==> config.mk <==
export PLATFORM = asap7
export DESIGN_NAME = decoder_strobe
export DESIGN_NICKNAME = d
export VERILOG_FILES = /design/src/rtl/decoder_pkg.sv /design/src/rtl/hold_counter.sv /design/src/rtl/decoder_strobe.sv
export SDC_FILE = /design/constraint.sdc
export NUM_CORES = 1
export LEC_CHECK = 0
export BUFFER_PORTS_ARGS = -buffer_cell BUFx2_ASAP7_75t_R
export CELL_PAD_IN_SITES_DETAIL_PLACEMENT = 0
export CELL_PAD_IN_SITES_GLOBAL_PLACEMENT = 1
export CORE_UTILIZATION = 45
export CORNER = WC
export CTS_BUF_LIST = BUFx8_ASAP7_75t_R
export CTS_CLUSTER_DIAMETER = 10
export DETAILED_ROUTE_END_ITERATION = 8
export PLACE_DENSITY_LB_ADDON = 0.1
export SLEW_MARGIN = 0
export SYNTH_ARGS = -nofsm -noshare
export SYNTH_HDL_FRONTEND = slang
export SYNTH_SLANG_ARGS = --single-unit
==> constraint.sdc <==
# times in ps, capacitances in fF
create_clock -name clk -period 515 [get_ports clk]
set_input_delay 25.75 -clock clk [delete_from_list [all_inputs] [get_ports clk]]
set_output_delay 25.75 -clock clk [all_outputs]
set_load 0.5 [all_outputs]
==> src/rtl/decoder_pkg.sv <==
// rtl/decoder_pkg.sv - shared types, widths and helpers for the strobe decoder
//
// Purpose : state encoding, default code/output widths and the one-hot helper
//           used by decoder_strobe.
// Ports   : none (package).
package decoder_pkg;

  localparam int DEC_CODE_W = 3;
  localparam int DEC_OUT_W  = 2 ** DEC_CODE_W;

  typedef enum logic [1:0] {
    IDLE  = 2'd0,
    DRIVE = 2'd1,
    GUARD = 2'd2
  } dec_state_e;

  // Zero-extended index into a single set bit; every code value is legal.
  function automatic logic [DEC_OUT_W-1:0] onehot_of(input logic [DEC_CODE_W-1:0] code);
    logic [DEC_OUT_W-1:0] r;
    r       = '0;
    r[code] = 1'b1;
    return r;
  endfunction

endpackage

==> src/rtl/hold_counter.sv <==
// rtl/hold_counter.sv - loadable down-counter with zero flag
//
// Purpose : counts remaining hold cycles; load has priority over dec and the
//           count saturates at zero.
// Ports   : clk, rst_n (async active-low), load/load_val (preset),
//           dec (decrement request), zero (count is zero).
module hold_counter #(
  parameter int CNT_W = 8
) (
  input  logic             clk,
  input  logic             rst_n,
  input  logic             load,
  input  logic [CNT_W-1:0] load_val,
  input  logic             dec,
  output logic             zero
);

  logic [CNT_W-1:0] cnt_q;
  logic [CNT_W-1:0] cnt_d;

  always_comb begin
    cnt_d = cnt_q;
    if (load) begin
      cnt_d = load_val;
    end else if (dec && (cnt_q != '0)) begin
      cnt_d = cnt_q - 1'b1;
    end
  end

  always_ff @(posedge clk or negedge rst_n) begin
    if (!rst_n) begin
      cnt_q <= '0;
    end else begin
      cnt_q <= cnt_d;
    end
  end

  assign zero = (cnt_q == '0);

endmodule

==> src/rtl/decoder_strobe.sv <==
// rtl/decoder_strobe.sv - sequential 3-to-8 one-hot decoder with guarded strobes
//
// Purpose : each accepted code drives one output line for HOLD cycles, then a
//           single all-zero guard cycle with a done pulse.
// Ports   : clk, rst_n (async active-low)
//           in_valid/in_code/in_ready : code input handshake
//           abort                     : synchronous cancel of the current strobe
//           out_onehot/out_active     : registered one-hot output and its OR
//           done                      : one-cycle pulse at the end of a strobe
module decoder_strobe
  import decoder_pkg::*;
#(
  parameter int CODE_W = DEC_CODE_W,
  parameter int HOLD   = 4,
  parameter int CNT_W  = 8
) (
  input  logic                 clk,
  input  logic                 rst_n,
  input  logic                 in_valid,
  input  logic [CODE_W-1:0]    in_code,
  output logic                 in_ready,
  input  logic                 abort,
  output logic [2**CODE_W-1:0] out_onehot,
  output logic                 out_active,
  output logic                 done
);

  localparam int OUT_W = 2 ** CODE_W;

  dec_state_e        state_q, state_d;
  logic [CODE_W-1:0] code_q, code_d;
  logic [OUT_W-1:0]  onehot_q, onehot_d;
  logic              active_q, active_d;
  logic              done_q, done_d;
  logic              ready_q, ready_d;

  logic cnt_load;
  logic cnt_dec;
  logic cnt_zero;

  // Counter is preset to HOLD-1 on accept, so DRIVE lasts exactly HOLD cycles.
  hold_counter #(
    .CNT_W (CNT_W)
  ) u_hold_counter (
    .clk      (clk),
    .rst_n    (rst_n),
    .load     (cnt_load),
    .load_val (CNT_W'(HOLD - 1)),
    .dec      (cnt_dec),
    .zero     (cnt_zero)
  );

  always_comb begin
    state_d  = state_q;
    code_d   = code_q;
    onehot_d = onehot_q;
    active_d = active_q;
    done_d   = done_q;
    ready_d  = ready_q;
    cnt_load = 1'b0;
    cnt_dec  = 1'b0;

    unique case (state_q)
      IDLE: begin
        done_d  = 1'b0;
        ready_d = 1'b1;
        if (in_valid && ready_q) begin
          state_d  = DRIVE;
          code_d   = in_code;
          onehot_d = onehot_of(in_code);
          active_d = 1'b1;
          ready_d  = 1'b0;
          cnt_load = 1'b1;
        end
      end
      DRIVE: begin
        // in_valid is deliberately not looked at here: no queueing of codes.
        if (cnt_zero || abort) begin
          state_d  = GUARD;
          onehot_d = '0;
          active_d = 1'b0;
          done_d   = 1'b1;
        end else begin
          onehot_d = onehot_of(code_q);
          cnt_dec  = 1'b1;
        end
      end
      GUARD: begin
        state_d  = IDLE;
        done_d   = 1'b0;
        ready_d  = 1'b1;
      end
      default: begin
        state_d  = IDLE;
        onehot_d = '0;
        active_d = 1'b0;
        done_d   = 1'b0;
        ready_d  = 1'b1;
      end
    endcase
  end

  always_ff @(posedge clk or negedge rst_n) begin
    if (!rst_n) begin
      state_q  <= IDLE;
      code_q   <= '0;
      onehot_q <= '0;
      active_q <= 1'b0;
      done_q   <= 1'b0;
      ready_q  <= 1'b1;
    end else begin
      state_q  <= state_d;
      code_q   <= code_d;
      onehot_q <= onehot_d;
      active_q <= active_d;
      done_q   <= done_d;
      ready_q  <= ready_d;
    end
  end

  assign out_onehot = onehot_q;
  assign out_active = active_q;
  assign done       = done_q;
  assign in_ready   = ready_q;

endmodule
==> results.py, run 1 <==
metrics = {
    "outcome": {
        "status": "finished clean",
    },
    "setup_path": {
        "cp.arrival_ps": 409,
        "critPathKind": "reg -> reg",
        "timing.rr.end": "out_onehot[1]",
        "cp-start-kind": "flip-flop",
        "worst-path-max-fanout": 14,
        "cp.required_ps": 545,
        "rr_worst_depth": 4,
        "regToRegSetupSlack_ps": 136,
        "r2r_start": "u_hold_counter.cnt_q[1]",
        "endpoint_kind": "flip-flop",
    },
    "job": {
        "maxCapViolations": 0,
    },
    "final_layout": {
        "syn2layout_area_growth_pct": 16.0,
        "drive_gt1_share_pct": 24.6,
        "diodes": 0,
        "final_cell_mix": "INVx1 (25), DFFASRHQNx1 (24), TIEHIx1 (24)",
        "nets": 192,
        "fin_area_um2": 23.9,
        "final_common_cell": "INVx1",
    },
    "timing": {
        "clock_skew_ps": 2.36,
        "final_max_slew_viol_count": 0,
        "relSlewSlack_pct": 48.8,
        "fmaxAchievable_mhz": 2640,
        "period_minus_slack_ps": 379,
        "rsz0062_at_grt": "no",
        "finalCritPeriodShare_pct": 73.6,
        "setup_tns_ps": 0,
        "worst_slew_pin_slew_ps": 164,
        "hold_viol": 0,
        "hold_slack_ps": 1.16,
        "setup_viol": 0,
    },
    "pwr": {
        "power_density_mw_per_mm2": 8120,
        "p_total_uw": 194,
        "peakVddDrop_uv": 1580,
        "p_leak_nw": 215,
    },
    "clock_network": {
        "clock_path_buffers": 2,
        "htree_levels": 1,
        "clk_pin_slew_worst_paths_ps": 24,
        "cts_inserted_buffers": 3,
        "cts_resized": 0,
        "clk_latency_ps": 64,
        "cts-root-buf": "BUFx8",
        "clock_sinks": 24,
        "cts_tree": "built",
    },
    "route": {
        "drc": 0,
        "ant_nets": 0,
        "wl_m2_um": 149,
        "wl_per_cell_um": 1.61,
        "num_vias": 1479,
        "wl_um": 372,
        "via_per_inst": 6.40,
        "wl_m3_um": 167,
        "wl_m4_um": 43,
        "drt-initial-drc-count": 32,
        "first_pass_iters": 3,
    },
    "place": {
        "port-buffer-count": 17,
        "dp_hpwl_um": 269,
        "place.gp.congestion": 0.484,
        "dpl_cell_area_um2": 23.3,
    },
    "synth": {
        "syn_area_per_cell_um2": 0.139,
        "seq_area_frac_synth_pct": 44.1,
        "synth_seq_cells": 24,
        "synth_cells": 148,
        "ys_warn_count": 1,
        "async_flop_share_pct": 100,
        "synth.distinct_cells": 34,
        "synthesis.area_um2": 20.6,
        "synth_top_flop_cell": "DFFASRHQNx1",
    },
    "die": {
        "dieWidth_um": 8.77,
        "start_util_pct": 47.5,
        "fp.coreArea_um2": 43.4,
        "rows": 24,
        "fp.dieArea_um2": 76.9,
        "io_pins": 18,
        "die_y_um": 8.77,
    },
    "global_route": {
        "grt_pass1_vias": 1300,
        "gr-total-overflow": 0,
        "grt_max_degree": 25,
        "grtUsageTotal_pct": 6.06,
        "grt_pass1_wl_um": 600,
    },
    "hold_path": {
        "min_to": "code_q[0]",
        "hold_path.class": "in -> reg",
        "hold_depth": 2,
        "min-delay-start": "in_valid",
    },
}
cells by family (layout without fill, tap and decap cells):
group	count (synthesis)	count (layout)	synth area share, %
AO/OA/AOI/OAI	29	29	16.4
other	1	24	0.212
XOR/XNOR	1	1	0.777
AND/OR/NAND/NOR	58	58	28.3
buffers and inverters	35	47	10.2
flip-flops	24	24	44.1
timing repair:
item | 4_1_cts | 5_1_grt
hold buffers | 1 | 0
hold endpoints to repair | 23 | 0
setup buffers | 0 | 0
worst max-delay path: stages (launching register included):
cell and delay, ps:
DFFASRHQNx1 119, AND5x2 67, AND2x4 47, OR5x2 88, AOI22x1 23
state kept, by name, summed over array words and instances, names as in the netlist:
name,flops
out_onehot,8
out_active,1
state_q,2
u_hold_counter.cnt_q,8
done,1
code_q,3
in_ready,1
metrics by stage:
step	worst slack, ps	utilization, %	std cells
floorplan	141	-	171
global placement	140	53.8	227
detailed placement	136	53.8	227
CTS	136	55.1	231
global route	128	55.1	231
finish	136	55.1	231
worst max-delay path by stage:
stage / from / endpoint / slack (ps) / cells after the start
after CTS: u_hold_counter.cnt_q[1] / out_onehot[1] / 136 / 4
final: u_hold_counter.cnt_q[1] / out_onehot[1] / 136 / 4
after global placement: u_hold_counter.cnt_q[1] / out_onehot[1] / 140 / 4
after floorplan: u_hold_counter.cnt_q[1] / out_onehot[4] / 141 / 5
after detailed placement: u_hold_counter.cnt_q[1] / out_onehot[1] / 136 / 4
after global routing: state_q[0] / u_hold_counter.cnt_q[2] / 128 / 4
routing by layer:
layer	global-route usage, %	vias to the layer above	share of wire, %
M1	-	559	-
M2	14.9	798	40
M3	10.9	107	45
M4	1.61	15	12
M5	2.36	0	3.2
M6	0	0	0
M7	0	-	0
final cells by class:
| class | instances | area (um^2) |
|---|---|---|
| tie | 24 | 1.05 |
| timing repair buffer | 18 | 1.31 |
| tap | 48 | 1.40 |
| multi-input combinational | 88 | 9.39 |
| inverter | 26 | 1.15 |
| sequential | 24 | 9.10 |
| clock buffer | 3 | 0.525 |
| fill | 252 | 19.5 |
cells in the mapped netlist, types with 2 or more instances:
cell type    instances  area share (%)
INVx1               25             5.3
DFFASRHQNx1         24              44
AND3x1              13             5.5
AO21x1              12             5.1
NOR2x1              10             4.2
AOI22x1              8             5.7
AND2x2               6             2.5
BUFx2                5             1.8
NAND2x1              5             2.1
OR4x2                5             2.8
OR5x1                5             2.8
OR3x1                3             1.3
AND4x1               2            0.99
AND5x1               2             1.1
AOI21x1              2             1.1
BUFx3                2            0.85
OA21x2               2            0.99
report_power, final:
part           switching, mW  internal [mW]  total, mW
logic                 0.0459         0.0404     0.0864
registers             0.0170         0.0625     0.0795
clock network         0.0128         0.0156     0.0284
total                 0.0756          0.118      0.194
(Power assumes the default switching activity.)
==> run 2, diff against run 1 <==
Settings changed: ABC_AREA set to 1.
Clock period 515 ps to 360 ps, I/O delays scaled along.
==> results.py, run 2 <==
metrics = {
    "final_layout": {
        "fin_area_um2": 25.8,
        "drive_gt1_share_pct": 25.5,
        "multiInputGateArea_um2": 10.4,
        "fin_cells": 256,
        "diodes": 0,
        "syn2layout_area_growth_pct": 22.9,
        "final.fill_count": 263,
        "nets": 217,
        "seqCellArea_um2": 9.10,
        "final_util_pct": 58.9,
        "final_cell_mix": "INVx1 (25), BUFx2 (25), DFFASRHQNx1 (24), TIEHIx1 (24)",
    },
    "timing": {
        "clock_skew_ps": 2.77,
        "hold_viol": 0,
        "final_max_slew_viol_count": 0,
        "setup_viol": 0,
        "period_minus_slack_ps": 343,
        "finalCritPeriodShare_pct": 95.2,
        "relSlewSlack_pct": 49.0,
        "fmaxAchievable_mhz": 2920,
        "worst_slew_pin_slew_ps": 163,
    },
    "pwr": {
        "switching_share_pct": 41.6,
        "p_int_uw": 203,
        "clockPowerShare_pct": 11.6,
        "p_leak_nw": 235,
        "power_density_mw_per_mm2": 13500,
        "p_total_uw": 349,
        "peakVddDrop_uv": 3590,
        "p_seq_share_pct": 33.3,
        "p_sw_uw": 145,
        "combinationalPowerShare_pct": 55.1,
    },
    "synth": {
        "synthesis.area_um2": 21.0,
        "syn_area_per_cell_um2": 0.134,
        "synth.distinct_cells": 20,
        "async_flop_share_pct": 100,
        "yosys-top-cells-area": "DFFASRHQNx1 (43%), AOI21x1 (8.9%), NAND2x1 (6.7%), NOR2x1 (6.3%), AND2x2 (5.8%)",
        "synth_cells": 157,
        "synth_xor_area_share_pct": 0,
        "synth_top_flop_cell": "DFFASRHQNx1",
        "post-synth-top-count-cell": "INVx1",
        "synth-compound-area-share_pct": 17.5,
        "yosys.area.top_type_share_pct": 43.4,
        "yosys.area.top_type": "DFFASRHQNx1",
        "synth_seq_cells": 24,
        "ys_warn_count": 1,
        "synth_common_cells": "INVx1 (25), DFFASRHQNx1 (24), AOI21x1 (16), NAND2x1 (16), NOR2x1 (15)",
        "seq_area_frac_synth_pct": 43.4,
        "synth_comb_area_leader": "simple AND/OR/NAND/NOR gates",
        "yosys.area_share.adder_pct": 0,
        "synth-simple-area-share_pct": 31.9,
    },
    "global_route": {
        "grt_max_degree": 25,
        "grt_pass1_wl_um": 615,
        "grt_pass1_vias": 1347,
        "grtUsageTotal_pct": 6.15,
        "gr-total-overflow": 0,
    },
    "place": {
        "dpl_cell_area_um2": 25.0,
        "place.gp.congestion": 0.486,
        "dp_hpwl_um": 284,
        "placed_cells": 251,
        "port-buffer-count": 17,
    },
    "hold_path": {
        "hold_path.class": "in -> async",
    },
    "die": {
        "fp.dieArea_um2": 77.9,
        "rows": 24,
        "dieWidth_um": 8.83,
        "io_pins": 18,
        "start_util_pct": 47.9,
        "die_y_um": 8.83,
        "fp.coreArea_um2": 43.7,
    },
    "outcome": {
        "status": "finished clean",
    },
    "clock_network": {
        "clock_path_buffers": 2,
        "cts-root-buf": "BUFx8",
        "htree_levels": 1,
        "clk_pin_slew_worst_paths_ps": 24,
        "clock_sinks": 24,
        "cts_tree": "built",
        "clk_latency_ps": 64,
        "cts_inserted_buffers": 3,
        "cts_setup_buffers": 0,
    },
    "setup_path": {
        "max_stage_delay_ps": 120,
        "cp-start-kind": "flip-flop",
        "cp.required_ps": 394,
        "worst-path-max-fanout": 8,
        "endpoint_kind": "flip-flop",
        "path_cells": "NAND2x2 -> NOR2x2 -> AOI21x1 -> BUFx3 -> NAND3x1 -> AOI21x1",
        "critPathKind": "reg -> reg",
        "crit_top_cell": "AOI21x1",
        "cp.arrival_ps": 377,
        "crit_path_top_delay_cell": "DFFASRHQNx1",
    },
    "job": {
        "maxCapViolations": 0,
    },
    "route": {
        "num_vias": 1431,
        "wl_um": 355,
        "ant_nets": 0,
        "drc": 0,
        "via_per_inst": 5.59,
        "drt-initial-drc-count": 27,
        "wl_per_cell_um": 1.39,
        "first_pass_iters": 2,
    },
}
[run 2: cell count changes after synthesis, sizes merged, moves of 8 or more]
cell,previous run,this run
OAI21,1,9
AOI22,8,0
AOI21,2,16
NAND2,5,19
[run 2: logic make-up (layout without fill, tap and decap cells)]
logic type | count (synthesis) | after routing
flops | 24 | 24
compound gates | 33 | 33
simple gates | 70 | 70
other cells | 1 | 24
buf+inv | 29 | 57
[run 2: routing by layer]
metal | part of all wire (%) | wire, um | vias to the layer above | track usage (%)
M7 | 0 | 0 | - | 0
M6 | 0 | 0 | 0 | 0
M5 | 3.4 | 12 | 0 | 2.17
M4 | 6.8 | 24 | 13 | 1.70
M3 | 46 | 164 | 52 | 11.2
M2 | 43 | 153 | 788 | 15.1
M1 | - | - | 578 | -
[run 2: repair_timing]
item                       in CTS  in global routing
hold endpoints to repair       24                  0
gates resized for setup         0                  1
hold buffers                    2                  0
setup endpoints to repair       0                  1
[run 2: worst paths after layout]
| check | startpoint | to | slack (ps) | cells after the start |
|---|---|---|---|---|
| max in group asynchronous | rst_n | in_ready | 279 | 2 |
| min | rst_n | u_hold_counter.cnt_q[7] | 3 | 2 |
| min reg2reg | u_hold_counter.cnt_q[3] | u_hold_counter.cnt_q[3] | 94 | 1 |
| max | u_hold_counter.cnt_q[0] | u_hold_counter.cnt_q[6] | 17 | 6 |
| min in group clk | in_code[1] | out_onehot[3] | 15 | 4 |
| max reg2reg | u_hold_counter.cnt_q[0] | u_hold_counter.cnt_q[6] | 17 | 6 |
[run 2: stage by stage]
step                      hold WS (ps)  setup TNS, ps  setup slack [ps]
after CTS                         5.07              0              12.0
after global placement            53.9              0              19.3
after global routing              7.55         -0.165            -0.165
after floorplan                  -24.8           -320             -36.3
final                             2.51              0              17.4
after detailed placement          55.0              0              12.7
[run 2: critical path: cells and delay by family (launching register included)]
family	cells	cell delay (ps)
and+or+nand+nor	3	94
buffers and inverters	1	50
DFF	1	120
AOI/OAI and AO/OA	2	48
[run 2: power by group through the flow]
stage | combinational (mW) | sequential (mW) | clock [mW]
final | 0.192 | 0.116 | 0.0403
after global routing | 0.203 | 0.119 | 0.0425
after CTS | 0.194 | 0.116 | 0.0411
after detailed placement | 0.192 | 0.117 | 0
after global placement | 0.191 | 0.116 | 0
after floorplan | 0.152 | 0.117 | 0
[run 2: area by class of cell]
cell class | instances | area share (%)
clock buffers | 3 | 2.04
flip-flops and latches | 24 | 35.3
well taps | 48 | 5.43
tie cells | 24 | 4.07
multi-input cells | 103 | 40.5
repair buffers | 28 | 8.21
inverters | 26 | 4.47
==> run 3, diff against run 2 <==
Settings changed: BUFFER_PORTS_ARGS -buffer_cell BUFx2_ASAP7_75t_R to -buffer_cell BUFx3_ASAP7_75t_R.
==> results.py, run 3 (synthesis results as in run 2) <==
metrics = {
    "place": {
        "pre_cts_ws_ps": 16.2,
        "place.gp.congestion": 0.487,
        "dp_hpwl_um": 273,
        "port-buffer-count": 17,
        "placed_cells": 252,
    },
    "hold_path": {
        "hold_path.class": "in -> reg",
    },
    "final_layout": {
        "nets": 222,
        "final_cell_mix": "INVx1 (25), DFFASRHQNx1 (24), TIEHIx1 (24)",
        "drive_gt1_share_pct": 27.2,
        "diodes": 0,
        "final_common_cell": "INVx1",
        "fin_cells": 261,
        "syn2layout_area_growth_pct": 25.7,
    },
    "clock_network": {
        "cts-root-buf": "BUFx8",
        "cts_tree": "built",
        "clock_sinks": 24,
        "clock_path_buffers": 2,
        "cts_inserted_buffers": 3,
        "clk_pin_slew_worst_paths_ps": 24,
        "htree_levels": 1,
        "clk_latency_ps": 64,
    },
    "die": {
        "fp.coreArea_um2": 43.7,
        "dieWidth_um": 8.83,
        "io_pins": 18,
        "fp.dieArea_um2": 77.9,
        "die_y_um": 8.83,
        "start_util_pct": 47.9,
        "rows": 24,
    },
    "timing": {
        "rsz0062_at_grt": "no",
        "clock_skew_ps": 2.44,
        "worst_slew_pin_slew_ps": 159,
        "fmaxAchievable_mhz": 2910,
        "setup_viol": 0,
        "finalCritPeriodShare_pct": 95.4,
        "hold_slack_ps": 8.98,
        "period_minus_slack_ps": 343,
        "relSlewSlack_pct": 50.4,
        "postLayoutSetupSlackWorst_ps": 16.7,
        "hold_viol": 0,
        "final_max_slew_viol_count": 0,
    },
    "global_route": {
        "grt_pass1_wl_um": 601,
        "gr-total-overflow": 0,
        "grt_pass1_vias": 1335,
        "grtUsageTotal_pct": 6.10,
        "grt_max_degree": 24,
    },
    "job": {
        "maxCapViolations": 0,
    },
    "setup_path": {
        "cp.required_ps": 398,
        "critPathKind": "reg -> reg",
        "cp-start-kind": "flip-flop",
        "endpoint_kind": "flip-flop",
        "worst-path-max-fanout": 4,
        "cp.arrival_ps": 381,
    },
    "pwr": {
        "power_density_mw_per_mm2": 13500,
        "p_total_uw": 355,
        "peakVddDrop_uv": 3610,
        "p_leak_nw": 249,
    },
    "route": {
        "drt-initial-drc-count": 36,
        "wl_per_cell_um": 1.38,
        "wl_um": 360,
        "first_pass_iters": 3,
        "drc": 0,
        "num_vias": 1500,
        "ant_nets": 0,
        "via_per_inst": 5.75,
    },
    "outcome": {
        "status": "finished clean",
    },
}
run 3: changes by cell type in the layout (fill, tap and decap cells not counted), sizes merged:
cell  previous run  this run
BUF             31        36
run 3: critical path, cell delays in order (launching register included):
cell	delay [ps]
DFFASRHQNx1	113
AND2x2	57
NAND2x1	34
NOR2x1	36
NAND3x1	40
AND2x2	37
run 3: layer usage:
layer  GRT usage [%]  up-vias  routed length, um
M2              14.9      820                152
M3              11.3       78                166
M6                 0        0                  0
M5              1.95        0                  8
M7                 0        -                  0
M4              1.70       14                 33
M1                 -      588                  -
run 3: what timing repair did:
item                                   4_1_cts  5_1_grt
gates resized for setup                      0        0
setup buffers                                0        0
endpoints found under the hold margin       25        0
hold buffers                                 6        0
run 3: worst paths after layout:
check,slack [ps],cells after the start,endpoint,from
min,9,4,out_onehot[3],in_code[1]
max in group asynchronous,253,5,out_onehot[2],rst_n
max,17,5,u_hold_counter.cnt_q[7],u_hold_counter.cnt_q[0]
min in group asynchronous,24,5,in_ready,rst_n
max reg2reg,17,5,u_hold_counter.cnt_q[7],u_hold_counter.cnt_q[0]
min reg2reg,97,3,out_active,out_active
run 3: area by class of cell:
type,count,area (um^2)
clock buffer,3,0.525
fill,228,17.4
inverter,26,1.15
multi-input combinational,103,10.4
sequential,24,9.10
tap,48,1.40
tie,24,1.05
timing repair buffer,33,2.77
run 3: stage by stage:
step	setup TNS [ps]	utilization, %	area, um^2
after global placement	0	58.1	25.4
after global routing	0	60.3	26.4
after detailed placement	0	58.1	25.4
after CTS	0	60.3	26.4
final	0	60.3	26.4
after floorplan	-320	-	22.0
run 3: report_power, final:
group	switching (mW)	leakage (nW)	internal [mW]
clock network	0.0186	9.90	0.0223
logic	0.107	185	0.0917
registers	0.0189	53.6	0.0958
